==> src/rtl/carry_select_subtractor_pipe_pkg.sv <==
// Shared constants, types and helpers for the carry-select subtractor pipeline.
//   DEF_WIDTH / DEF_BLOCK : default operand width and borrow-select block size
//   nblk()                : number of borrow-select blocks for a given width/block
//   blk_cand_t            : candidate pair of one upper block (borrow-in 0 and 1)
package carry_select_subtractor_pipe_pkg;

  localparam int unsigned DEF_WIDTH = 8;
  localparam int unsigned DEF_BLOCK = 4;

  // Number of borrow-select blocks; WIDTH must divide evenly and give at least 2.
  function automatic int unsigned nblk(input int unsigned width, input int unsigned block);
    return width / block;
  endfunction

  // Candidate results of one block: diff0/bo0 assume borrow-in 0, diff1/bo1 borrow-in 1.
  // Field width is tied to DEF_BLOCK, so a pipeline instance must use BLOCK == DEF_BLOCK.
  typedef struct packed {
    logic [DEF_BLOCK-1:0] diff0;
    logic                 bo0;
    logic [DEF_BLOCK-1:0] diff1;
    logic                 bo1;
  } blk_cand_t;

endpackage

==> src/rtl/carry_select_subtractor_pipe_if.sv <==
// Operand/result handshake bundle for the carry-select subtractor pipeline.
//   in_valid/in_ready   : operand beat handshake (a, b, bin)
//   out_valid/out_ready : result beat handshake (diff, bout, ovf)
// master = producer of operands and consumer of results, slave = the pipeline.
interface carry_select_subtractor_pipe_if #(
  parameter int unsigned WIDTH = carry_select_subtractor_pipe_pkg::DEF_WIDTH
);
  logic             in_valid;
  logic             in_ready;
  logic [WIDTH-1:0] a;
  logic [WIDTH-1:0] b;
  logic             bin;
  logic             out_valid;
  logic             out_ready;
  logic [WIDTH-1:0] diff;
  logic             bout;
  logic             ovf;

  modport master (
    output in_valid, a, b, bin, out_ready,
    input  in_ready, out_valid, diff, bout, ovf
  );

  modport slave (
    input  in_valid, a, b, bin, out_ready,
    output in_ready, out_valid, diff, bout, ovf
  );
endinterface

==> src/rtl/carry_select_subtractor_pipe_csel_sub_block.sv <==
// Combinational BLOCK-bit subtractor producing both candidate results.
//   i_a, i_b : block slices of minuend and subtrahend
//   o_cand   : {diff, borrow} for borrow-in 0 and for borrow-in 1
module csel_sub_block
  import carry_select_subtractor_pipe_pkg::*;
#(
  parameter int unsigned BLOCK = DEF_BLOCK
) (
  input  logic [BLOCK-1:0] i_a,
  input  logic [BLOCK-1:0] i_b,
  output blk_cand_t        o_cand
);

  localparam int unsigned BW1 = BLOCK + 1;

  // Extra top bit goes to 1 exactly when the block result is negative, i.e. a borrow.
  logic [BLOCK:0] w_d0;
  logic [BLOCK:0] w_d1;

  assign w_d0 = {1'b0, i_a} - {1'b0, i_b};
  assign w_d1 = w_d0 - BW1'(1);

  assign o_cand.diff0 = w_d0[BLOCK-1:0];
  assign o_cand.bo0   = w_d0[BLOCK];
  assign o_cand.diff1 = w_d1[BLOCK-1:0];
  assign o_cand.bo1   = w_d1[BLOCK];

endmodule

==> src/rtl/carry_select_subtractor_pipe.sv <==
// Two-stage pipelined borrow-select subtractor: diff = a - b - bin (mod 2^WIDTH).
//   clk  : rising-edge clock
//   rst  : synchronous active-high reset, drops all in-flight beats
//   bus  : slave side of the operand/result handshake bundle
// Stage 1 resolves block 0 and precomputes both candidates of every upper block.
// Stage 2 ripples the selected borrow upward and registers diff/bout/ovf.
module carry_select_subtractor_pipe
  import carry_select_subtractor_pipe_pkg::*;
#(
  parameter int unsigned WIDTH = DEF_WIDTH,
  parameter int unsigned BLOCK = DEF_BLOCK
) (
  input  logic                          clk,
  input  logic                          rst,
  carry_select_subtractor_pipe_if.slave bus
);

  localparam int unsigned NBLK = nblk(WIDTH, BLOCK);
  localparam int unsigned MSB  = WIDTH - 1;
  localparam int unsigned BW1  = BLOCK + 1;

  // Stage 1 registers
  logic             r_s1_valid;
  logic [BLOCK-1:0] r_s1_lo_diff;
  logic             r_s1_lo_bo;
  blk_cand_t        r_s1_cand [NBLK-1:1];
  logic             r_s1_sa;
  logic             r_s1_sb;

  // Stage 2 registers
  logic             r_s2_valid;
  logic [WIDTH-1:0] r_s2_diff;
  logic             r_s2_bout;
  logic             r_s2_ovf;

  logic             w_s2_adv;
  logic             w_in_xfer;
  logic [BLOCK:0]   w_lo;
  blk_cand_t        w_cand [NBLK-1:1];
  logic [WIDTH-1:0] w_sel_diff;
  logic             w_sel_bout;
  logic             w_sel_ovf;

  // Handshake: stage 2 accepts when empty or draining; stage 1 refills behind it.
  assign w_s2_adv     = r_s1_valid && (!r_s2_valid || bus.out_ready);
  assign bus.in_ready = !r_s1_valid || w_s2_adv;
  assign w_in_xfer    = bus.in_valid && bus.in_ready;

  // Block 0 sees the real borrow-in, so it needs only one result.
  assign w_lo = {1'b0, bus.a[BLOCK-1:0]} - {1'b0, bus.b[BLOCK-1:0]} - BW1'(bus.bin);

  for (genvar k = 1; k < NBLK; k++) begin : g_blk
    csel_sub_block #(.BLOCK(BLOCK)) u_blk (
      .i_a    (bus.a[k*BLOCK +: BLOCK]),
      .i_b    (bus.b[k*BLOCK +: BLOCK]),
      .o_cand (w_cand[k])
    );
  end

  // Borrow select ripple: each block's chosen borrow-out picks the next block's candidate.
  always_comb begin
    w_sel_diff              = '0;
    w_sel_bout              = r_s1_lo_bo;
    w_sel_diff[BLOCK-1:0]   = r_s1_lo_diff;
    for (int unsigned k = 1; k < NBLK; k++) begin
      if (w_sel_bout) begin
        w_sel_diff[k*BLOCK +: BLOCK] = r_s1_cand[k].diff1;
        w_sel_bout                   = r_s1_cand[k].bo1;
      end else begin
        w_sel_diff[k*BLOCK +: BLOCK] = r_s1_cand[k].diff0;
        w_sel_bout                   = r_s1_cand[k].bo0;
      end
    end
  end

  assign w_sel_ovf = (r_s1_sa != r_s1_sb) && (w_sel_diff[MSB] != r_s1_sa);

  // Stage 1: load on input transfer, empty when it advances without a refill.
  always_ff @(posedge clk) begin
    if (rst) begin
      r_s1_valid   <= 1'b0;
      r_s1_lo_diff <= '0;
      r_s1_lo_bo   <= 1'b0;
      r_s1_sa      <= 1'b0;
      r_s1_sb      <= 1'b0;
      for (int unsigned k = 1; k < NBLK; k++) begin
        r_s1_cand[k] <= '0;
      end
    end else if (w_in_xfer) begin
      r_s1_valid   <= 1'b1;
      r_s1_lo_diff <= w_lo[BLOCK-1:0];
      r_s1_lo_bo   <= w_lo[BLOCK];
      r_s1_sa      <= bus.a[MSB];
      r_s1_sb      <= bus.b[MSB];
      for (int unsigned k = 1; k < NBLK; k++) begin
        r_s1_cand[k] <= w_cand[k];
      end
    end else if (w_s2_adv) begin
      r_s1_valid <= 1'b0;
    end
  end

  // Stage 2: load on advance, empty on output transfer without advance; data holds otherwise.
  always_ff @(posedge clk) begin
    if (rst) begin
      r_s2_valid <= 1'b0;
      r_s2_diff  <= '0;
      r_s2_bout  <= 1'b0;
      r_s2_ovf   <= 1'b0;
    end else if (w_s2_adv) begin
      r_s2_valid <= 1'b1;
      r_s2_diff  <= w_sel_diff;
      r_s2_bout  <= w_sel_bout;
      r_s2_ovf   <= w_sel_ovf;
    end else if (bus.out_ready) begin
      r_s2_valid <= 1'b0;
    end
  end

  assign bus.out_valid = r_s2_valid;
  assign bus.diff      = r_s2_diff;
  assign bus.bout      = r_s2_bout;
  assign bus.ovf       = r_s2_ovf;

endmodule

==> src/flat_wrapper.sv <==
// flat-port wrapper written by rule: the top's interface ports become plain ports
module carry_select_subtractor_pipe_flat import carry_select_subtractor_pipe_pkg::*;
#(
  parameter int unsigned WIDTH = DEF_WIDTH,
  parameter int unsigned BLOCK = DEF_BLOCK
)
  (clk, rst, bus_in_valid, bus_a, bus_b, bus_bin, bus_out_ready, bus_in_ready, bus_out_valid, bus_diff, bus_bout, bus_ovf);
  carry_select_subtractor_pipe_if #(.WIDTH(WIDTH)) bus_i ();
  input  logic clk;
  input  logic rst;
  input wire logic [$bits(bus_i.in_valid)-1:0] bus_in_valid;
  input wire logic [$bits(bus_i.a)-1:0] bus_a;
  input wire logic [$bits(bus_i.b)-1:0] bus_b;
  input wire logic [$bits(bus_i.bin)-1:0] bus_bin;
  input wire logic [$bits(bus_i.out_ready)-1:0] bus_out_ready;
  output wire logic [$bits(bus_i.in_ready)-1:0] bus_in_ready;
  output wire logic [$bits(bus_i.out_valid)-1:0] bus_out_valid;
  output wire logic [$bits(bus_i.diff)-1:0] bus_diff;
  output wire logic [$bits(bus_i.bout)-1:0] bus_bout;
  output wire logic [$bits(bus_i.ovf)-1:0] bus_ovf;
  assign bus_i.in_valid = bus_in_valid;
  assign bus_i.a = bus_a;
  assign bus_i.b = bus_b;
  assign bus_i.bin = bus_bin;
  assign bus_i.out_ready = bus_out_ready;
  assign bus_in_ready = bus_i.in_ready;
  assign bus_out_valid = bus_i.out_valid;
  assign bus_diff = bus_i.diff;
  assign bus_bout = bus_i.bout;
  assign bus_ovf = bus_i.ovf;
  carry_select_subtractor_pipe #(.WIDTH(WIDTH), .BLOCK(BLOCK)) u_core (.clk(clk), .rst(rst), .bus(bus_i));
endmodule
==> config.mk <==
export PLATFORM = ihp-sg13g2
export DESIGN_NAME = carry_select_subtractor_pipe_flat
export DESIGN_NICKNAME = d
export VERILOG_FILES = /design/src/rtl/carry_select_subtractor_pipe_pkg.sv /design/src/rtl/carry_select_subtractor_pipe_if.sv /design/src/rtl/carry_select_subtractor_pipe_csel_sub_block.sv /design/src/rtl/carry_select_subtractor_pipe.sv /design/src/flat_wrapper.sv
export SDC_FILE = /design/constraint.sdc
export NUM_CORES = 1
export LEC_CHECK = 0
export ABC_CLOCK_PERIOD_IN_PS = 900
export BUFFER_PORTS_ARGS = -buffer_cell sg13g2_buf_4
export CORE_MARGIN = 30
export CORE_UTILIZATION = 45
export DETAILED_ROUTE_END_ITERATION = 12
export HOLD_SLACK_MARGIN = 0.08
export PLACE_DENSITY = 0.7
export SYNTH_ARGS = -nofsm -noshare
export SYNTH_HDL_FRONTEND = slang
export SYNTH_SLANG_ARGS = --single-unit
==> constraint.sdc <==
create_clock -name clk -period 0.9 [get_ports clk]
set_input_delay 0.18 -clock clk [delete_from_list [all_inputs] [get_ports clk]]
set_output_delay 0.18 -clock clk [all_outputs]
set_load 0.02 [all_outputs]
==> ihp-sg13g2_excerpts/config.mk <==
# Excerpt of ihp-sg13g2/config.mk
# The design's config.mk overrides what is set with ?=.
export DONT_USE_CELLS += \
sg13g2_lgcp_1 \
sg13g2_sighold \
sg13g2_slgcp_1 \
sg13g2_dfrbp_2
export MIN_ROUTING_LAYER    ?= Metal2
export MAX_ROUTING_LAYER    ?= Metal5
==> ihp-sg13g2_excerpts/tech.lef <==
# Excerpt of ihp-sg13g2/lef/sg13g2_tech.lef
LAYER Metal1
  TYPE ROUTING ;
  DIRECTION HORIZONTAL ;
  PITCH 0.42 ;
  WIDTH 0.16 ;
END Metal1
LAYER Metal2
  TYPE ROUTING ;
  DIRECTION VERTICAL ;
  PITCH 0.48 ;
  WIDTH 0.20 ;
END Metal2
LAYER Metal3
  TYPE ROUTING ;
  DIRECTION HORIZONTAL ;
  PITCH 0.42 ;
  WIDTH 0.20 ;
END Metal3
LAYER Metal4
  TYPE ROUTING ;
  DIRECTION VERTICAL ;
  PITCH 0.48 ;
  WIDTH 0.20 ;
END Metal4
LAYER Metal5
  TYPE ROUTING ;
  DIRECTION HORIZONTAL ;
  PITCH 0.42 ;
  WIDTH 0.20 ;
END Metal5
# Excerpt of ihp-sg13g2/lef/sg13g2_stdcell.lef
SITE CoreSite
  CLASS CORE ;
  SIZE 0.48 BY 3.78 ;
END CoreSite
==> ihp-sg13g2_excerpts/setRC.tcl <==
# Excerpt of ihp-sg13g2/setRC.tcl
# kohm/um and pF/um, for estimates until the routed wires are extracted.
set_layer_rc -layer Metal2 -resistance 2.53519E-03 -capacitance 1.69121E-04
set_layer_rc -layer Metal3 -resistance 1.54329E-03 -capacitance 1.82832E-04
set_layer_rc -layer Metal4 -resistance 6.31424E-04 -capacitance 1.66454E-04
set_layer_rc -layer Metal5 -resistance 6.84051E-04 -capacitance 8.57431E-05
set_wire_rc -signal -resistance 2.07259E-03 -capacitance 1.73072E-04
set_wire_rc -clock -resistance 2.48603E-03 -capacitance 1.44812E-04
==> ihp-sg13g2_excerpts/cells.lib <==
/* Excerpt of the cell library that the flow read, with its values unchanged. Cells: for some kinds
   of gate, the type with the most total area after synthesis. Some cells of the worst setup path
   after layout are included. Delay tables are given for some arcs of that path, cut to the rows and
   columns near its slews and loads. Where several tables fit an arc's edges, the slowest sets its
   delay; tables that set no delay on this path are left out. Everything else is left out. */
/* ihp-sg13g2/lib/sg13g2_stdcell_typ_1p20V_25C.lib */
library (sg13g2_stdcell_typ_1p20V_25C) {
  delay_model : table_lookup;
  capacitive_load_unit (1,pf);
  leakage_power_unit : "1pW";
  time_unit : "1ns";
  voltage_unit : "1V";
  input_threshold_pct_fall : 50;
  input_threshold_pct_rise : 50;
  nom_temperature : 25;
  nom_voltage : 1.2;
  output_threshold_pct_fall : 50;
  output_threshold_pct_rise : 50;
  slew_lower_threshold_pct_fall : 20;
  slew_lower_threshold_pct_rise : 20;
  slew_upper_threshold_pct_fall : 80;
  slew_upper_threshold_pct_rise : 80;
  operating_conditions (sg13g2_stdcell_typ_1p20V_25C) {
    process : 1;
    temperature : 25;
    voltage : 1.2;
  }
  lu_table_template (TIMING_DELAY_7x7ds1) {
    variable_1 : input_net_transition;
    variable_2 : total_output_net_capacitance;
  }
  cell (sg13g2_a21oi_1) {
    area : 9.072;
    cell_leakage_power : 114.477;
    pin (Y) {
      direction : "output";
      function : "!((A1*A2)+B1)";
    }
    pin (A1) {
      direction : "input";
      capacitance : 0.00301392;
    }
    pin (A2) {
      direction : "input";
      capacitance : 0.00304949;
    }
    pin (B1) {
      direction : "input";
      capacitance : 0.00287829;
    }
  }
  cell (sg13g2_a21oi_2) {
    area : 14.5152;
    pin (Y) {
      direction : "output";
      function : "!((A1*A2)+B1)";
      timing () {
        related_pin : "B1";
        timing_sense : negative_unate;
        timing_type : combinational;
        when : "(A1 * !A2)";
        cell_fall (TIMING_DELAY_7x7ds1) {
          index_1 ("0.0966, 0.174");
          index_2 ("0.001, 0.0468");
          values ( \
            "0.0394624, 0.119988", \
            "0.0497939, 0.154382" \
          );
        }
      }
    }
    pin (A1) {
      direction : "input";
      capacitance : 0.00581304;
    }
    pin (A2) {
      direction : "input";
      capacitance : 0.00608028;
    }
    pin (B1) {
      direction : "input";
      capacitance : 0.00564011;
    }
  }
  cell (sg13g2_buf_2) {
    area : 9.072;
    pin (X) {
      direction : "output";
      function : "A";
      timing () {
        related_pin : "A";
        timing_sense : positive_unate;
        timing_type : combinational;
        cell_rise (TIMING_DELAY_7x7ds1) {
          index_1 ("0.0186, 0.0966, 0.174");
          index_2 ("0.001, 0.0468");
          values ( \
            "0.0560683, 0.126202", \
            "0.0935084, 0.164723", \
            "0.117733, 0.190429" \
          );
        }
      }
    }
    pin (A) {
      direction : "input";
      capacitance : 0.00261926;
    }
  }
  cell (sg13g2_buf_8) {
    area : 23.5872;
    pin (X) {
      direction : "output";
      function : "A";
      timing () {
        related_pin : "A";
        timing_sense : positive_unate;
        timing_type : combinational;
        cell_rise (TIMING_DELAY_7x7ds1) {
          index_1 ("0.0186, 0.0966");
          index_2 ("0.001, 0.1872");
          values ( \
            "0.0558704, 0.128711", \
            "0.0936785, 0.167695" \
          );
        }
      }
    }
    pin (A) {
      direction : "input";
      capacitance : 0.00856578;
    }
  }
  cell (sg13g2_dfrbpq_1) {
    area : 48.9888;
    cell_leakage_power : 510.516;
    pin (Q) {
      direction : "output";
      function : "IQ";
    }
    pin (CLK) {
      direction : "input";
      capacitance : 0.00276968;
    }
    pin (D) {
      direction : "input";
      capacitance : 0.00141962;
    }
    pin (RESET_B) {
      direction : "input";
      capacitance : 0.00508666;
    }
    ff (IQ,IQN) {
      clear : "RESET_B'";
      clocked_on : "CLK";
      next_state : "D";
    }
  }
  cell (sg13g2_dfrbpq_2) {
    area : 50.8032;
    pin (Q) {
      direction : "output";
      function : "IQ";
      timing () {
        related_pin : "CLK";
        timing_sense : non_unate;
        timing_type : rising_edge;
        cell_fall (TIMING_DELAY_7x7ds1) {
          index_1 ("0.0186, 0.0966");
          index_2 ("0.001, 0.0468");
          values ( \
            "0.166796, 0.229169", \
            "0.204373, 0.266674" \
          );
        }
      }
    }
    pin (CLK) {
      direction : "input";
      capacitance : 0.00277906;
    }
    pin (D) {
      direction : "input";
      capacitance : 0.00142328;
    }
    pin (RESET_B) {
      direction : "input";
      capacitance : 0.00513072;
    }
    ff (IQ,IQN) {
      clear : "RESET_B'";
      clocked_on : "CLK";
      next_state : "D";
    }
  }
  cell (sg13g2_nand2_1) {
    area : 7.2576;
    cell_leakage_power : 81.2456;
    pin (Y) {
      direction : "output";
      function : "!(A*B)";
    }
    pin (A) {
      direction : "input";
      capacitance : 0.00288593;
    }
    pin (B) {
      direction : "input";
      capacitance : 0.00297812;
    }
  }
  cell (sg13g2_nand3_1) {
    area : 9.072;
    pin (Y) {
      direction : "output";
      function : "!(A*B*C)";
      timing () {
        related_pin : "C";
        timing_sense : negative_unate;
        timing_type : combinational;
        cell_fall (TIMING_DELAY_7x7ds1) {
          index_1 ("0.0186, 0.0966");
          index_2 ("0.001, 0.0234, 0.039");
          values ( \
            "0.0571511, 0.192513, 0.285443", \
            "0.0828929, 0.223763, 0.317191" \
          );
        }
      }
    }
    pin (A) {
      direction : "input";
      capacitance : 0.00287977;
    }
    pin (B) {
      direction : "input";
      capacitance : 0.00300949;
    }
    pin (C) {
      direction : "input";
      capacitance : 0.00297917;
    }
  }
  cell (sg13g2_nor3_1) {
    area : 9.072;
    pin (Y) {
      direction : "output";
      function : "!(A+B+C)";
      timing () {
        related_pin : "C";
        timing_sense : negative_unate;
        timing_type : combinational;
        cell_rise (TIMING_DELAY_7x7ds1) {
          index_1 ("0.0186, 0.0966, 0.174");
          index_2 ("0.001, 0.0234");
          values ( \
            "0.05497, 0.255903", \
            "0.079928, 0.28532", \
            "0.0963977, 0.315647" \
          );
        }
      }
    }
    pin (A) {
      direction : "input";
      capacitance : 0.00301098;
    }
    pin (B) {
      direction : "input";
      capacitance : 0.00302226;
    }
    pin (C) {
      direction : "input";
      capacitance : 0.00289876;
    }
  }
  cell (sg13g2_o21ai_1) {
    area : 9.072;
    cell_leakage_power : 126.64;
    pin (Y) {
      direction : "output";
      function : "!((A1+A2)*B1)";
    }
    pin (A1) {
      direction : "input";
      capacitance : 0.00337155;
    }
    pin (A2) {
      direction : "input";
      capacitance : 0.0033406;
    }
    pin (B1) {
      direction : "input";
      capacitance : 0.00320963;
    }
  }
  cell (sg13g2_xnor2_1) {
    area : 14.5152;
    cell_leakage_power : 194.767;
    pin (Y) {
      direction : "output";
      function : "!(A^B)";
    }
    pin (A) {
      direction : "input";
      capacitance : 0.00562179;
    }
    pin (B) {
      direction : "input";
      capacitance : 0.00508831;
    }
  }
}
# The excerpt's cells in the synthesized netlist
[synth_cell_usage] cell="dfrbpq_1" n=29 total_area_um2=1420.7
[synth_cell_usage] cell="nand2_1" n=30 total_area_um2=217.7
[synth_cell_usage] cell="xnor2_1" n=11 total_area_um2=159.7
[synth_cell_usage] cell="o21ai_1" n=15 total_area_um2=136.1
[synth_cell_usage] cell="a21oi_1" n=14 total_area_um2=127.0
[synth_cell_usage] cell="nor3_1" n=10 total_area_um2=90.7
[synth_cell_usage] cell="nand3_1" n=3 total_area_um2=27.2
[synth_cell_usage] cell="buf_8" n=1 total_area_um2=23.6
[synth_cell_usage] cell="buf_2" n=2 total_area_um2=18.1
[synth_cell_usage] cell="a21oi_2" n=1 total_area_um2=14.5
[synth_cell_usage] cell="other types (19)" n=78 total_area_um2=780.1
[synth_cell_usage] cell="all cells" n=194 total_area_um2=3015.5

# Slew, load and delay along the final worst setup path
# Extracted parasitics: loads include the wires, and delays are computed at the effective capacitance, not at the whole load.
[layout_path_start] path_type="flip-flop to flip-flop" launch_clk_at_ns=0.2190
[layout_path_arcs] cell="dfrbpq_2" pins="CLK -> Q" edge_in_out="rise -> fall" wire_delay_in_ns=0.0000 input_transition_ns=0.0360 fanout=2 load_cap_pF=0.0075 cell_delay_ns=0.1840
[layout_path_arcs] cell="nand3b_1" pins="C -> Y" edge_in_out="fall -> rise" wire_delay_in_ns=0.0000 input_transition_ns=0.0258 fanout=2 load_cap_pF=0.0090 cell_delay_ns=0.0578
[layout_path_arcs] cell="buf_2" pins="A -> X" edge_in_out="rise -> rise" wire_delay_in_ns=0.0001 input_transition_ns=0.0564 fanout=2 load_cap_pF=0.0241 cell_delay_ns=0.1098
[layout_path_arcs] cell="buf_8" pins="A -> X" edge_in_out="rise -> rise" wire_delay_in_ns=0.0001 input_transition_ns=0.0595 fanout=2 load_cap_pF=0.0121 cell_delay_ns=0.0800
[layout_path_arcs] cell="nand3_1" pins="C -> Y" edge_in_out="rise -> fall" wire_delay_in_ns=0.0001 input_transition_ns=0.0215 fanout=2 load_cap_pF=0.0106 cell_delay_ns=0.1160
[layout_path_arcs] cell="buf_1" pins="A -> X" edge_in_out="fall -> fall" wire_delay_in_ns=0.0002 input_transition_ns=0.1091 fanout=2 load_cap_pF=0.0083 cell_delay_ns=0.1072
[layout_path_arcs] cell="nor3_1" pins="C -> Y" edge_in_out="fall -> rise" wire_delay_in_ns=0.0000 input_transition_ns=0.0368 fanout=1 load_cap_pF=0.0083 cell_delay_ns=0.1267
[layout_path_arcs] cell="a21oi_2" pins="B1 -> Y" edge_in_out="rise -> fall" wire_delay_in_ns=0.0001 input_transition_ns=0.1384 fanout=1 load_cap_pF=0.0059 cell_delay_ns=0.0551
[layout_path_arcs] cell="nand2b_1" pins="B -> Y" edge_in_out="fall -> rise" wire_delay_in_ns=0.0001 input_transition_ns=0.0486 fanout=1 load_cap_pF=0.0017 cell_delay_ns=0.0386
[layout_capture] arrival_time_ns=1.0949 required_time_ns=1.0079 setup_slack_ns=-0.0869

==> metrics.md <==
| Metric | Value |
|---|---|
| Critical-path cell list | `nand3b_1 > buf_2 > buf_8 > nand3_1 > buf_1 > nor3_1 > a21oi_2 > nand2b_1` |
| Grt ovf | `0` |
| CTS Buffer Depth | `2` |
| Max-fanout violation count | `0` |
| Grt Metal3 use | `6.97%` |
| Maxcap violations | `0` |
| Final Slew Violations | `0` |
| Vias in the first global route | `1,701` |
| Final Hold Violating Endpoints | `0` |
| Post-Syn Area | `3020 um2` |
| Fmax | `1.01 GHz` |
| Global routing usage on Metal2 | `10.3%` |
| Gr usage total | `4.22%` |
| P per Cell Area | `720 nW/um2` |
| Synth top area cells | `dfrbpq_1 (47%), nand2_1 (7.2%), xnor2_1 (5.3%), o21ai_1 (4.5%), a21oi_1 (4.2%)` |
| Total leakage power | `0.158 uW` |
| Worst Hold Class | `in -> reg` |
| Row count | `21` |
| Initial antenna violation count | `0` |
| Avg WL per Cell | `18.6 um` |
| Grt peak-use layer | `Metal2` |
| Chip height | `142 um` |
| Outcome | `complete, but fails checks` |
| Sequential cell area fraction in the yosys report | `47.1%` |
| DRT iter0 DRCs | `94` |
| CP max stage cell | `dfrbpq_2` |
| Grt Metal4 use | `0%` |
| Actual slew at the worst max-slew pin | `0.243 ns` |
| Post-layout min period | `0.987 ns` |
| Clk slew on worst S/H paths | `0.04 ns` |
| First-pass GRT wire length | `9380 um` |
| P&R area growth vs syn | `41.8%` |
| Routed WL | `5760 um` |
| Largest net degree at the start of global routing | `9` |
| Register Area | `1420 um2` |
| CP max FO | `2` |
| Die Span X | `142 um` |
| Combined area of the multi-input logic cells | `1510 um2` |
| Cells after synthesis | `194` |
| # DRC | `0` |
| RSZ-0062 raised after global routing | `yes` |
| CTS buffer count | `9` |
| Critical Path Source Type | `register` |
| Well Taps | `0` |
| Worst Skew | `0.00316 ns` |
| DRT antenna net count | `0` |
| Crit end category | `register` |
| I/O pins | `33` |
| Netlist cell types | `29` |
| CP required | `1.01 ns` |
| Root buf cell | `buf_4` |
| Setup TNS | `-1.27 ns` |
| Crit path kind | `reg -> reg` |
| Crit path largest cell delay | `0.18 ns` |
| Final Net Count | `325` |
| Core ar. | `6480 um2` |
| Max_slew headroom | `90.3%` |
| Hold_sp | `bus_a[7]` |
| Finish-stage setup viols | `18` |
| Max VDD drop | `2600 uV` |
| Yosys reg bits | `29` |
| CP Data Arrival Time | `1.09 ns` |
| Post-route setup slack | `-0.0869 ns` |
| Worst Setup SP | `u_core.bus.out_valid$_SDFFE_PP0P_` |
| TritonCTS clock tree | `done` |
| Place WS | `-0.144 ns` |
| Yosys top cell area share | `47.1%` |
| DR vias/cell | `4.99` |
| Skew-Pair Late Insertion Delay | `0.22 ns` |
| Proportion of layout cells with a drive suffix above 1 | `24.6%` |
| Fill cells | `359` |
| Post-synth top area cell | `dfrbpq_1` |
| Post-layout util | `66.0%` |
| Starting Density | `46.6%` |
| GP Congestion | `0.494` |
| Clock Sinks | `29` |
| Ant diodes | `0` |
| CTS H-tree lvls | `3` |
| Hpwl dp | `4740 um` |
| FF-to-FF Start | `u_core.bus.out_valid$_SDFFE_PP0P_` |
| Input/output buffers | `32` |
| Vias | `1,541` |
| Yosys warns | `1` |
| Die area | `20,100 um2` |
| R2r setup slk | `-0.09 ns` |
| Syn_area_per_cell | `15.5 um2` |
| TritonRoute pass-1 iters | `4` |
| Final Cycle Share | `110%` |
| Failing checks | `setup timing` |
## synth_stat cells
| library cell | n |
|---|---|
| buf_4 | 1 |
| a221oi_1 | 5 |
| and2_1 | 2 |
| or2_1 | 1 |
| nor2_1 | 16 |
| nand2b_1 | 9 |
| a22oi_1 | 2 |
| a21o_1 | 3 |
| buf_1 | 3 |
| xnor2_1 | 11 |
| a21oi_2 | 1 |
| mux2_1 | 5 |
| nand2_1 | 30 |
| tiehi | 1 |
| a21oi_1 | 14 |
| buf_8 | 1 |
| inv_1 | 11 |
| buf_2 | 2 |
| xor2_1 | 1 |
| or3_1 | 1 |
| nand3b_1 | 3 |
| nand3_1 | 3 |
| nand2_2 | 2 |
| nor4_2 | 2 |
| nor3_1 | 10 |
| nor2b_1 | 8 |
| and3_1 | 2 |
| dfrbpq_1 | 29 |
| o21ai_1 | 15 |
## critical path: cells and delay by family, from the launching register on
kind                   cells  cell delay, ns
AO/OA/AOI/OAI              1            0.06
buffers and inverters      3            0.30
flip-flops                 1            0.18
AND/OR/NAND/NOR            4            0.35
## cell families (layout without fill, tap and decap cells)
family,Yosys count,count (layout),synth area share [%]
AOI/OAI and AO/OA,40,40,13.6
xor gates and xnor gates,12,12,5.78
buffers and inverters,18,105,4.57
DFF,29,29,47.1
muxes,5,5,3.01
other,1,29,0.241
and+or+nand+nor,89,89,25.7
## area by class of cell
type | instances | area share [%]
timing repair buffer | 78 | 21.1
tie | 29 | 4.92
inverter | 11 | 1.40
clock inverter | 3 | 0.382
sequential | 29 | 33.3
clock buffer | 13 | 3.73
multi-input combinational | 146 | 35.2
## placed cells by master (no fill, tap or decap), drive strengths merged, types with 5 or more instances in the layout
| master | n |
|---|---|
| buf | 91 |
| nand2 | 32 |
| tiehi | 29 |
| dfrbpq | 29 |
| nor2 | 16 |
| o21ai | 15 |
| a21oi | 15 |
| inv | 14 |
| xnor2 | 11 |
| nor3 | 10 |
| nand2b | 9 |
| nor2b | 8 |
| a221oi | 5 |
| mux2 | 5 |
## registers in the layout, summed over array words and instances, names as in the netlist
| name | count |
|---|---|
| u_core.r_s1_lo_bo | 1 |
| u_core.bus.bout | 1 |
| u_core.bus.out_valid | 1 |
| u_core.r_s1_sa | 1 |
| u_core.r_s1_lo_diff | 4 |
| u_core.r_s1_sb | 1 |
| u_core.bus.ovf | 1 |
| u_core.r_s1_cand | 10 |
| u_core.bus.diff | 8 |
| u_core.r_s1_valid | 1 |
## metrics by stage
stage          cell area, um2  power (uW)  hold WS, ns  std cells
5_1_grt                  4280        3210        0.146        309
3_3_place_gp             3970        2310        0.275        292
6_report                 4280        3080        0.155        309
2_1_floorplan            3220        2140        0.239        222
3_5_place_dp             3970        2320        0.278        292
4_1_cts                  4240        3090        0.147        309
## routing by layer
metal / routed length [um] / vias up
Metal1: - / 877
Metal3: 2630 / 10
Metal5: 0 / -
Metal4: 52 / 0
Metal2: 3070 / 654
## where the power goes
group / switching (uW) / internal, uW
registers: 34.5 / 1860
clock network: 328 / 424
logic: 211 / 225
total: 574 / 2510
## what timing repair did
| action | in CTS | in global routing |
|---|---|---|
| gates resized for setup | 19 | 6 |
| endpoints found under the setup margin | 12 | 19 |
| hold endpoints to repair | 0 | 0 |
| hold buffers | 0 | 0 |
| pin swaps | 15 | 3 |
| setup buffers | 1 | 0 |
## worst paths after layout
kind	endpoint	depth (start not counted)
max	u_core.r_s1_cand[1][0]$_SDFFCE_PN0P_	8
min	u_core.r_s1_sa$_SDFFE_PP0P_	3
max reg2reg	u_core.r_s1_cand[1][0]$_SDFFCE_PN0P_	8
min reg2reg	u_core.r_s1_cand[1][2]$_SDFFCE_PN0P_	2
(Power assumes the default switching activity.)
